## config.mk

```make
export PLATFORM = asap7
export DESIGN_NAME = monitor_maquina
export DESIGN_NICKNAME = d
export VERILOG_FILES = /design/src/rtl/monitor_maquina.sv
export SDC_FILE = /design/constraint.sdc
export NUM_CORES = 1
export LEC_CHECK = 0
export BUFFER_PORTS_ARGS = -buffer_cell BUFx2_ASAP7_75t_R
export CAP_MARGIN = 20
export CORE_ASPECT_RATIO = 0.7
export CORE_MARGIN = 1
export CORE_UTILIZATION = 40
export CORNER = BC
export DETAILED_ROUTE_END_ITERATION = 12
export HOLD_SLACK_MARGIN = 15.0
export SETUP_SLACK_MARGIN = 5.0
export SLEW_MARGIN = 5
export SYNTH_ARGS = -nofsm -noshare
export SYNTH_HDL_FRONTEND = slang
export SYNTH_SLANG_ARGS = --single-unit
```

## constraint.sdc

```tcl
# times in ps, capacitances in fF
create_clock -name clk -period 226 [get_ports clk]
set_clock_uncertainty 15 [all_clocks]
set_input_delay 45.2 -clock clk [delete_from_list [all_inputs] [get_ports clk]]
set_output_delay 45.2 -clock clk [all_outputs]
set_load 5 [all_outputs]
```

## src/rtl/monitor_maquina.sv

```systemverilog
// -----------------------------------------------------------------------------
// monitor_maquina
// Passive checker for the coffee-machine controller state bus. Every rising
// edge it judges the step (prev_state, prev_start) -> state against the legal
// brew sequence, keeps its own model of the reservoir-full flag, counts
// completed coffees and measures the length of each brew.
//
// Parameters:
//   CNT_W  width of the completed-coffee counter (saturating)
//   LAT_W  width of the brew-length counter / result (saturating)
// Ports:
//   clk          system clock, rising edge
//   rst_n        asynchronous active-low reset, shared with the controller
//   start        start request, as seen by the controller
//   state[3:0]   controller state bus
//   clr_erro     synchronous clear of erro / erro_code
//   cafe_pronto  one-cycle pulse per completed brew
//   cafe_count   completed brews, saturating
//   brew_cycles  length of the last completed brew in cycles, saturating
//   erro         sticky error flag
//   erro_code    first error cause: 0 none, 1 illegal encoding, 2 illegal step
//   agua_model   monitor's model of the reservoir-full flag
// -----------------------------------------------------------------------------
module monitor_maquina #(
    parameter int CNT_W = 8,
    parameter int LAT_W = 5
) (
    input  logic             clk,
    input  logic             rst_n,
    input  logic             start,
    input  logic [3:0]       state,
    input  logic             clr_erro,
    output logic             cafe_pronto,
    output logic [CNT_W-1:0] cafe_count,
    output logic [LAT_W-1:0] brew_cycles,
    output logic             erro,
    output logic [1:0]       erro_code,
    output logic             agua_model
);

    typedef enum logic [3:0] {
        S_IDLE      = 4'd1,
        S_LIGAR     = 4'd2,
        S_VERIFICAR = 4'd3,
        S_ENCHER    = 4'd4,
        S_MOER      = 4'd5,
        S_COLOCAR   = 4'd6,
        S_PASSAR    = 4'd7,
        S_TAMPEAR   = 4'd8,
        S_EXTRACAO  = 4'd9
    } state_e;

    localparam logic [CNT_W-1:0] CNT_MAX = {CNT_W{1'b1}};
    localparam logic [LAT_W-1:0] LAT_MAX = {LAT_W{1'b1}};
    localparam logic [CNT_W-1:0] CNT_ONE = {{(CNT_W-1){1'b0}}, 1'b1};
    localparam logic [LAT_W-1:0] LAT_ONE = {{(LAT_W-1){1'b0}}, 1'b1};

    logic [3:0]       prev_state_q, prev_state_d;
    logic             prev_start_q, prev_start_d;
    logic [LAT_W-1:0] run_q, run_d;
    logic             brewing_q, brewing_d;
    logic             cafe_pronto_q, cafe_pronto_d;
    logic [CNT_W-1:0] cafe_count_q, cafe_count_d;
    logic [LAT_W-1:0] brew_cycles_q, brew_cycles_d;
    logic             erro_q, erro_d;
    logic [1:0]       erro_code_q, erro_code_d;
    logic             agua_q, agua_d;

    logic             enc_bad_s;
    logic             legal_s;
    logic             err_s;
    logic [1:0]       new_code_s;

    // Transition legality, error latching, refill model and brew measurement.
    always_comb begin
        prev_state_d  = state;
        prev_start_d  = start;
        run_d         = run_q;
        brewing_d     = brewing_q;
        cafe_pronto_d = 1'b0;
        cafe_count_d  = cafe_count_q;
        brew_cycles_d = brew_cycles_q;
        erro_d        = erro_q;
        erro_code_d   = erro_code_q;
        agua_d        = agua_q;

        enc_bad_s = (state == 4'd0) || (state > 4'd9);

        case (prev_state_q)
            S_IDLE:      legal_s = prev_start_q ? (state == S_LIGAR) : (state == S_IDLE);
            S_LIGAR:     legal_s = (state == S_VERIFICAR);
            S_VERIFICAR: legal_s = agua_q ? (state == S_MOER) : (state == S_ENCHER);
            S_ENCHER:    legal_s = (state == S_VERIFICAR);
            S_MOER:      legal_s = (state == S_COLOCAR);
            S_COLOCAR:   legal_s = (state == S_PASSAR);
            S_PASSAR:    legal_s = (state == S_TAMPEAR);
            S_TAMPEAR:   legal_s = (state == S_EXTRACAO);
            S_EXTRACAO:  legal_s = (state == S_IDLE);
            // Previous sample was itself an illegal encoding (already flagged):
            // accept whatever follows and resume checking from it.
            default:     legal_s = 1'b1;
        endcase

        err_s      = enc_bad_s || !legal_s;
        new_code_s = enc_bad_s ? 2'd1 : 2'd2;

        // A new error beats a simultaneous clear; otherwise the first cause sticks.
        if (err_s) begin
            erro_d = 1'b1;
            if (!erro_q || clr_erro) begin
                erro_code_d = new_code_s;
            end else begin
                erro_code_d = erro_code_q;
            end
        end else if (clr_erro) begin
            erro_d      = 1'b0;
            erro_code_d = 2'd0;
        end else begin
            erro_d      = erro_q;
            erro_code_d = erro_code_q;
        end

        // The only step that refills the reservoir.
        if (!err_s && (prev_state_q == S_ENCHER) && (state == S_VERIFICAR)) begin
            agua_d = 1'b1;
        end else begin
            agua_d = agua_q;
        end

        if (!err_s && (prev_state_q == S_IDLE) && (state == S_LIGAR)) begin
            brewing_d = 1'b1;
            run_d     = LAT_ONE;
        end else if (brewing_q) begin
            if (err_s) begin
                brewing_d = 1'b0;
            end else if ((prev_state_q == S_EXTRACAO) && (state == S_IDLE)) begin
                brewing_d     = 1'b0;
                brew_cycles_d = run_q;
                cafe_pronto_d = 1'b1;
                cafe_count_d  = (cafe_count_q == CNT_MAX) ? CNT_MAX : cafe_count_q + CNT_ONE;
            end else if (state != S_IDLE) begin
                run_d = (run_q == LAT_MAX) ? LAT_MAX : run_q + LAT_ONE;
            end else begin
                run_d = run_q;
            end
        end else begin
            brewing_d = brewing_q;
        end
    end

    // State and output registers.
    always_ff @(posedge clk or negedge rst_n) begin
        if (!rst_n) begin
            prev_state_q  <= S_IDLE;
            prev_start_q  <= 1'b0;
            run_q         <= {LAT_W{1'b0}};
            brewing_q     <= 1'b0;
            cafe_pronto_q <= 1'b0;
            cafe_count_q  <= {CNT_W{1'b0}};
            brew_cycles_q <= {LAT_W{1'b0}};
            erro_q        <= 1'b0;
            erro_code_q   <= 2'd0;
            agua_q        <= 1'b0;
        end else begin
            prev_state_q  <= prev_state_d;
            prev_start_q  <= prev_start_d;
            run_q         <= run_d;
            brewing_q     <= brewing_d;
            cafe_pronto_q <= cafe_pronto_d;
            cafe_count_q  <= cafe_count_d;
            brew_cycles_q <= brew_cycles_d;
            erro_q        <= erro_d;
            erro_code_q   <= erro_code_d;
            agua_q        <= agua_d;
        end
    end

    assign cafe_pronto = cafe_pronto_q;
    assign cafe_count  = cafe_count_q;
    assign brew_cycles = brew_cycles_q;
    assign erro        = erro_q;
    assign erro_code   = erro_code_q;
    assign agua_model  = agua_q;

endmodule

```

==> flow_summary.json, run 1 <==
{
  "violations": "negative setup slack",
  "setup_repair_after_global_routing_missed_its_margin": "true",
  "achievable-frequency_ghz": 4.00,
  "ctsLongestPathBuffers": 2,
  "synth_area_leaders": "DFFASRHQNx1 (45%), OA21x2 (6.3%), INVx1 (6.1%), AO21x1 (4.7%), NAND2x1 (4.7%)",
  "layout_commonest_cell": "BUFx2",
  "core_area_um2": 57.7,
  "timing.critical_path.from_type": "register",
  "worstPathRequired_ps": 244,
  "routed_m4_length_um": 39,
  "first_iter_violations": 41,
  "clock_latency_ps": 37,
  "max_cap_viol_count": 0,
  "cp_slowest_cell": "DFFASRHQNx1",
  "path_cells": "BUFx6f > XNOR2x2 > OR5x1 > OA211x2 > AND3x1 > AO21x2 > OR4x1 > AND2x2",
  "avgViaCountPerCell": 5.80,
  "delay_of_the_slowest_cell_on_the_worst_path_ps": 44,
  "post_synthesis_cell_area_um2": 24.4,
  "timing.max_slew.rel_slack": 0.864,
  "global_route_wire_length_before_repair_um": 766,
  "tritoncts": "built",
  "grt_start_max_net_pins": 19,
  "fin_ws_ps": -23.9,
  "number_of_routed_nets_with_antenna_violations": 0,
  "wl_per_cell_um": 1.40,
  "postSynthRegisterBits": 29,
  "fin_cells": 323,
  "p_leak_nw": 20.6,
  "m2_length_um": 200,
  "path_max_fanout": 9,
  "status": "finished, violations left",
  "setup_viol": 16,
  "ir_worst_vdd_mv": 4.58,
  "synth_sequential_area_ratio": 0.451,
  "diodes": 0,
  "floorplan.rows": 23,
  "die-width_um": 11.3,
  "critPathCaptureType": "register",
  "drt_pass_1_iters": 3,
  "syn-mean-instance-area_um2": 0.138,
  "initial_utilization": 0.422,
  "dp.cells": 299,
  "grt_overflow": 0,
  "die-height_um": 8.53,
  "clock_tree.htree_level_count": 2,
  "post-route-drc-count": 0,
  "drive_gt1_frac": 0.466,
  "asyncSetResetFlopFracSynth": 1.00,
  "finish.net_count": 284,
  "gp_congestion": 0.485,
  "period_needed_ps": 250,
  "routed-wl-m3_um": 195,
  "post-route-period-util": 1.11,
  "synthToLayoutAreaGrowth_pct": 36.6,
  "grt_usage": 0.0626,
  "timing_worst_setup_path_type": "reg -> reg",
  "powerDensity_nw_per_um2": 13000,
  "clk_transition_reported_paths_ps": 21,
  "synth_top_area_frac": 0.451,
  "route.vias.total": 1874,
  "yosys_warnings": 1,
  "worst_ep_arrival_time_ps": 268,
  "cts_sinks": 29,
  "totalWireLength_um": 451,
  "hold_viol": 0,
  "netlist_instances": 176,
  "place.port_buffers": 25,
  "ys_dominant_reg_cell": "DFFASRHQNx1",
  "die-area_um2": 96.6,
  "synth_largest_area_cell": "DFFASRHQNx1",
  "io_pins": 26,
  "numCtsBuffers": 5,
  "cts-root-buf": "BUFx2",
  "layout.cells.most_common_list": "BUFx2 (42), INVx1 (33), BUFx3 (30), DFFASRHQNx1 (29), TIEHIx1 (29)",
  "timing.final.max_slew_violations": 0,
  "dp_hpwl_um": 351,
  "fin_hold_ws_ps": 18.5,
  "tightestPinTransition_ps": 43.5,
  "holdCritPathClass": "in -> async",
  "grt_pass1_vias": 1808,
  "post_synth_num_cell_types": 33
}
[path summary, 6_finish.rpt]
check / from / to / slack, ps / depth (start not counted)
setup / recovery: prev_state_q[2] / run_q[0] / -24 / 8
hold / removal: rst_n / prev_state_q[3] / 19 / 3
setup reg to reg: prev_state_q[2] / run_q[0] / -24 / 8
hold reg to reg: cafe_count[7] / cafe_count[7] / 26 / 1
max in group asynchronous: rst_n / prev_state_q[0] / 152 / 3
min in group clk: state[1] / prev_state_q[1] / 19 / 3
[state kept, by name, summed over array words and instances (netlist names)]
register / cells
erro: 1
cafe_pronto: 1
erro_code: 2
prev_state_q: 4
cafe_count: 8
prev_start_q: 1
agua_model: 1
brewing_q: 1
run_q: 5
brew_cycles: 5
[what timing repair did]
item	4_1_cts	5_1_grt
hold buffers	12	0
hold endpoints to repair	18	0
pin swaps	4	2
gates resized for setup	2	2
setup buffers	3	1
endpoints found under the setup margin	21	21
[per-stage QoR]
step / setup WS (ps) / total power [W] / setup TNS, ps / util / instance area, um2
after floorplan: -25.6 / 0.000234 / -136 / - / 25.7
after global placement: -33.1 / 0.000263 / -377 / 0.538 / 31.0
after detailed placement: -34.1 / 0.000264 / -386 / 0.538 / 31.0
after CTS: -22.8 / 0.000435 / -228 / 0.575 / 33.1
after global routing: -27.5 / 0.000445 / -301 / 0.577 / 33.3
final: -23.9 / 0.000432 / -240 / 0.577 / 33.3
[cell type report]
| type | instances | area [um2] |
|---|---|---|
| tie | 29 | 1.27 |
| fill | 338 | 24.4 |
| tap | 46 | 1.34 |
| sequential | 29 | 11.0 |
| inverter | 34 | 1.50 |
| timing repair buffer | 71 | 5.90 |
| clock buffer | 8 | 0.948 |
| multi-input combinational | 106 | 11.3 |
[per-layer routing]
metal  global-route usage  vias up  share of wire
M6                      0        0              0
M1                      -      754              -
M7                      0        -              0
M2                  0.152     1022           0.44
M3                  0.116       76           0.43
M5                 0.0166        0          0.035
M4                 0.0221       22          0.086
[report_power, final]
group	internal, W	switching [W]
clock network	0.0000989	0.0000681
logic	0.0000491	0.0000494
registers	0.000157	0.00000930
total	0.000305	0.000127
[Yosys cell counts, types with 2 or more instances]
| cell | n |
|---|---|
| AO21x1 | 13 |
| NOR2x1 | 4 |
| NAND2x1 | 13 |
| INVx1 | 34 |
| OAI21x1 | 7 |
| OR3x4 | 3 |
| AND3x1 | 3 |
| OR2x6 | 2 |
| BUFx2 | 3 |
| OR4x2 | 5 |
| OR2x2 | 4 |
| AOI21x1 | 3 |
| OR5x1 | 5 |
| OR4x1 | 4 |
| XNOR2x2 | 4 |
| OA21x2 | 15 |
| DFFASRHQNx1 | 29 |
| BUFx6f | 2 |
| AND2x2 | 5 |
| OR3x1 | 5 |
[critical path: cells and delay by family, from the launching register on]
family,cells,cell delay [ps]
simple gates,4,87
flops,1,44
compound gates,2,53
xor+xnor,1,25
buf+inv,1,17
[cells by family after synthesis]
group | count (synthesis) | synth area share
other | 1 | 0.00180
and+or+nand+nor | 57 | 0.236
DFF | 29 | 0.451
buffers and inverters | 40 | 0.0856
xor gates and xnor gates | 6 | 0.0401
AOI/OAI and AO/OA | 43 | 0.186
Power figures use the tool's default switching activity.
==> inputs of run 2 (changes only) <==
GPL_ROUTABILITY_DRIVEN = 0   (was default)
PLACE_DENSITY = 0.64   (was default)
==> run 2 against run 1 <==
The flow still finishes with violations (negative setup slack); core utilization shrank 0.99 points; die area is the same; maximum frequency is 0.69% higher; critical path depth grew 1; cell count is 1.2% lower; count of clock-buffer cells in the layout fell by 1; sequential share of layout area increased by 0.57 points; global-route usage fell by 0.26 points; critical path type unchanged; highest routed layer unchanged.
==> flow_summary.json, run 2 (synthesis results as in run 1) <==
{
  "numCtsBuffers": 5,
  "setup.reg_to_reg.worst_slack_ps": -22,
  "die-width_um": 11.3,
  "layout.cells.most_common_list": "BUFx2 (42), INVx1 (33), DFFASRHQNx1 (29), TIEHIx1 (29), BUFx3 (27)",
  "floorplan.rows": 23,
  "status": "finished, violations left",
  "wl_per_cell_um": 1.39,
  "initial_utilization": 0.422,
  "drive_gt1_frac": 0.458,
  "die-area_um2": 96.6,
  "period_needed_ps": 248,
  "p_leak_nw": 20.1,
  "place.port_buffers": 25,
  "fin_cells": 319,
  "grt_start_max_net_pins": 30,
  "powerDensity_nw_per_um2": 11700,
  "first_iter_violations": 33,
  "achievable-frequency_ghz": 4.03,
  "route.vias.total": 1891,
  "core_area_um2": 57.7,
  "global_route_wire_length_before_repair_um": 742,
  "post-route-drc-count": 0,
  "violations": "negative setup slack",
  "io_pins": 26,
  "post-route-period-util": 1.10,
  "layout_commonest_cell": "BUFx2",
  "dp_hpwl_um": 338,
  "setup_repair_after_global_routing_missed_its_margin": "true",
  "grt_overflow": 0,
  "delay_of_the_slowest_cell_on_the_worst_path_ps": 44,
  "critPathCaptureType": "register",
  "detailed_place.area_um2": 30.8,
  "timing.max_slew.rel_slack": 0.694,
  "grt_usage": 0.0600,
  "worstPathRequired_ps": 234,
  "avgViaCountPerCell": 5.93,
  "cts-root-buf": "BUFx2",
  "dp.cells": 296,
  "clock_latency_ps": 36,
  "tritoncts": "built",
  "die-height_um": 8.53,
  "cp_slowest_cell": "DFFASRHQNx1",
  "holdCritPathClass": "in -> async",
  "largest_reg_flops": 8,
  "path_max_fanout": 9,
  "layout.cell_area.non_filler_um2": 32.7,
  "cts_sinks": 29,
  "path_cells": "BUFx6f > XNOR2x2 > OR5x1 > OA211x2 > AND3x2 > BUFx3 > AO21x2 > AOI211x1 > AO21x1",
  "finalSetupTns_ps": -223,
  "hold_viol": 0,
  "fin_ws_ps": -22.2,
  "setup_viol": 16,
  "ctsLongestPathBuffers": 2,
  "timing_worst_setup_path_type": "reg -> reg",
  "totalWireLength_um": 444,
  "reg2reg_depth": 9,
  "drt_pass_1_iters": 4,
  "finish.net_count": 281,
  "worst_ep_arrival_time_ps": 256,
  "grt_pass1_vias": 1725,
  "clock_tree.htree_level_count": 2,
  "ir_worst_vdd_mv": 4.28,
  "diodes": 0,
  "fin_total_pwr_w": 0.000383,
  "timing.critical_path.from_type": "register",
  "number_of_routed_nets_with_antenna_violations": 0,
  "nFillCells": 309,
  "synthToLayoutAreaGrowth_pct": 34.3,
  "fin_hold_ws_ps": 16.9,
  "clk_transition_reported_paths_ps": 20,
  "timing.final.max_slew_violations": 0,
  "tightestPinTransition_ps": 98.0,
  "max_cap_viol_count": 0
}
[run 2: changes by cell type in the layout (fill, tap and decap cells not counted), sizes merged]
| cell | before | now |
|---|---|---|
| AO21 | 14 | 15 |
| BUF | 79 | 74 |
[run 2: per-layer routing]
| metal | up-vias | wire length (um) | global-route usage | part of all wire |
|---|---|---|---|---|
| M7 | - | 0 | 0 | 0 |
| M6 | 0 | 0 | 0 | 0 |
| M5 | 0 | 11 | 0.0143 | 0.025 |
| M4 | 18 | 46 | 0.0246 | 0.10 |
| M3 | 101 | 187 | 0.103 | 0.42 |
| M2 | 1022 | 199 | 0.153 | 0.45 |
| M1 | 750 | - | - | - |
[run 2: area by class of cell]
class                   instances  area [um2]  share of cell area
multi-input cells             107        11.4               0.349
flip-flops and latches         29        11.0               0.336
repair buffers                 67        5.57               0.170
inverters                      34        1.50              0.0459
well taps                      46        1.34              0.0410
tie cells                      29        1.27              0.0388
clock buffers                   7       0.612              0.0187
[run 2: power by group]
group / total, W / switching (W) / internal [W]
Sequential: 0.000167 / 0.00000966 / 0.000157
Combinational: 0.0000976 / 0.0000489 / 0.0000487
Clock: 0.000119 / 0.0000636 / 0.0000552
Total: 0.000383 / 0.000122 / 0.000261
[run 2: critical path, delay by kind of cell (launching register included)]
family / cells / cell delay [ps]
flip-flops: 1 / 44
AND/OR/NAND/NOR: 2 / 47
XOR/XNOR: 1 / 26
buffers and inverters: 2 / 32
AO/OA/AOI/OAI: 4 / 71
[run 2: timing repair]
item                                    CTS  global route
resized for setup                         2             1
cloned                                    0             1
setup buffers                             3             1
hold buffers                             11             0
pin swaps                                 2             4
endpoints found under the hold margin    35             0
endpoints found under the setup margin   22            21
[run 2: per-stage QoR]
stage / worst slack (ps) / utilization
after floorplan: -25.6 / -
after global placement: -32.4 / 0.534
after detailed placement: -33.2 / 0.534
after CTS: -20.2 / 0.564
after global routing: -26.4 / 0.567
final: -22.2 / 0.567
[run 2: path summary, 6_finish.rpt]
path,startpoint,endpoint
min in group clk,state[1],prev_state_q[1]
hold reg to reg,cafe_count[7],cafe_count[7]
hold / removal,rst_n,prev_state_q[2]
setup reg to reg,prev_state_q[2],erro_code[0]
max in group asynchronous,rst_n,prev_state_q[0]
setup / recovery,prev_state_q[2],erro_code[0]
==> inputs of run 3 (changes only) <==
GPL_TIMING_DRIVEN = 0   (was default)
==> run 3 against run 2 <==
The flow still finishes with violations (negative setup slack); combinational power is 5.8% lower; power rose by 11%; cell area decreased by 0.98%; count of clock-buffer cells in the layout is 1 higher; worst hold slack better by 2.1 ps.
==> flow_summary.json, run 3 (synthesis results as in run 1) <==
{
  "clk_transition_reported_paths_ps": 21,
  "worst_ep_arrival_time_ps": 272,
  "number_of_routed_nets_with_antenna_violations": 0,
  "layout.cells.most_common_list": "BUFx2 (44), INVx1 (33), DFFASRHQNx1 (29), TIEHIx1 (29), OA21x2 (15)",
  "tightestPinTransition_ps": 101,
  "initial_utilization": 0.422,
  "clock_tree.htree_level_count": 2,
  "place.port_buffers": 25,
  "die-area_um2": 96.6,
  "worstPathRequired_ps": 244,
  "grt_usage": 0.0604,
  "first_iter_violations": 53,
  "route.vias.total": 1832,
  "violations": "negative setup slack",
  "clock_latency_ps": 37,
  "cts_sinks": 29,
  "layout_commonest_cell": "BUFx2",
  "drt_pass_1_iters": 3,
  "setup.reg_to_reg.worst_slack_ps": -27,
  "die-width_um": 11.3,
  "grt_start_max_net_pins": 30,
  "drive_gt1_frac": 0.445,
  "largest_reg_flops": 8,
  "dp_hpwl_um": 305,
  "hold_viol": 0,
  "timing.critical_path.from_type": "register",
  "post-route-drc-count": 0,
  "fin_ws_ps": -27.4,
  "setup_repair_after_global_routing_missed_its_margin": "true",
  "dp_worst_setup_slack_ps": -58.0,
  "avgViaCountPerCell": 5.93,
  "totalWireLength_um": 444,
  "achievable-frequency_ghz": 3.95,
  "timing.final.max_slew_violations": 0,
  "p_leak_nw": 20.2,
  "synthToLayoutAreaGrowth_pct": 33.0,
  "ctsLongestPathBuffers": 2,
  "io_pins": 26,
  "core_area_um2": 57.7,
  "final_util": 0.562,
  "post-route-period-util": 1.12,
  "finish.net_count": 270,
  "die-height_um": 8.53,
  "cts-root-buf": "BUFx2",
  "global_route_wire_length_before_repair_um": 730,
  "diodes": 0,
  "timing_worst_setup_path_type": "reg -> reg",
  "grt_pass1_vias": 1642,
  "powerDensity_nw_per_um2": 13100,
  "floorplan.rows": 23,
  "critPathCaptureType": "register",
  "wl_per_cell_um": 1.44,
  "tritoncts": "built",
  "path_max_fanout": 8,
  "max_cap_viol_count": 0,
  "timing.max_slew.rel_slack": 0.684,
  "grt_overflow": 0,
  "setup_viol": 14,
  "period_needed_ps": 253,
  "ir_worst_vdd_mv": 4.69,
  "holdCritPathClass": "in -> async",
  "status": "finished, violations left",
  "numCtsBuffers": 5,
  "fin_total_pwr_w": 0.000426,
  "fin_hold_ws_ps": 19.0
}
run 3: changes by cell type in the layout (fill, tap and decap cells not counted), sizes merged:
| cell | before | now |
|---|---|---|
| BUF | 74 | 65 |
| AO21 | 15 | 14 |
run 3: per-layer routing:
metal	share of wire	track usage	vias to the layer above	routed length, um
M3	0.43	0.100	78	189
M6	0	0	0	0
M2	0.46	0.157	1006	206
M5	0.027	0.0170	0	12
M4	0.079	0.0246	20	35
M7	0	0	-	0
M1	-	-	728	-
run 3: power breakdown:
part | leakage, nW | switching, W | internal [W] | total [W]
sequential | 3.37 | 0.00000921 | 0.000157 | 0.000166
combinational | 16.1 | 0.0000484 | 0.0000435 | 0.0000919
clock | 0.750 | 0.0000689 | 0.0000989 | 0.000168
run 3: layout make-up:
class	count	area, um2
fillers	330	25.3
well taps	46	1.34
multi-input cells	106	11.4
tie cells	29	1.27
repair buffers	51	4.17
clock buffers	8	0.948
flip-flops and latches	29	11.0
inverters	34	1.53
plain buffers	6	0.744
run 3: critical path, stage by stage (launching register included):
cell and delay [ps]:
DFFASRHQNx1 45, BUFx6f 18, XNOR2x2 25, OR5x1 31
OA211x2 26, AND3x2 15, AO21x2 21, BUFx6f 15
OR4x1 22, AND2x2 15
run 3: what timing repair did:
item                       in CTS  in global routing
setup endpoints to repair      21                 23
hold buffers                   13                  0
pin swaps                      10                 14
cloned                          1                  1
hold endpoints to repair       35                  0
gates resized for setup        11                  6
setup buffers                  10                  1
run 3: final timing paths:
path	start	to	depth (start not counted)
setup / recovery	prev_state_q[2]	run_q[0]	9
hold / removal	rst_n	prev_state_q[3]	2
setup reg to reg	prev_state_q[2]	run_q[0]	9
hold reg to reg	cafe_count[7]	cafe_count[7]	1
max in group asynchronous	rst_n	prev_state_q[0]	2
min in group clk	state[0]	prev_state_q[0]	3
run 3: through the flow:
stage | instances | setup TNS (ps) | area (um2)
4_1_cts | 307 | -240 | 32.0
2_1_floorplan | 204 | -136 | 25.7
3_5_place_dp | 275 | -543 | 28.8
5_1_grt | 309 | -292 | 32.4
6_report | 309 | -223 | 32.4
3_3_place_gp | 275 | -541 | 28.8
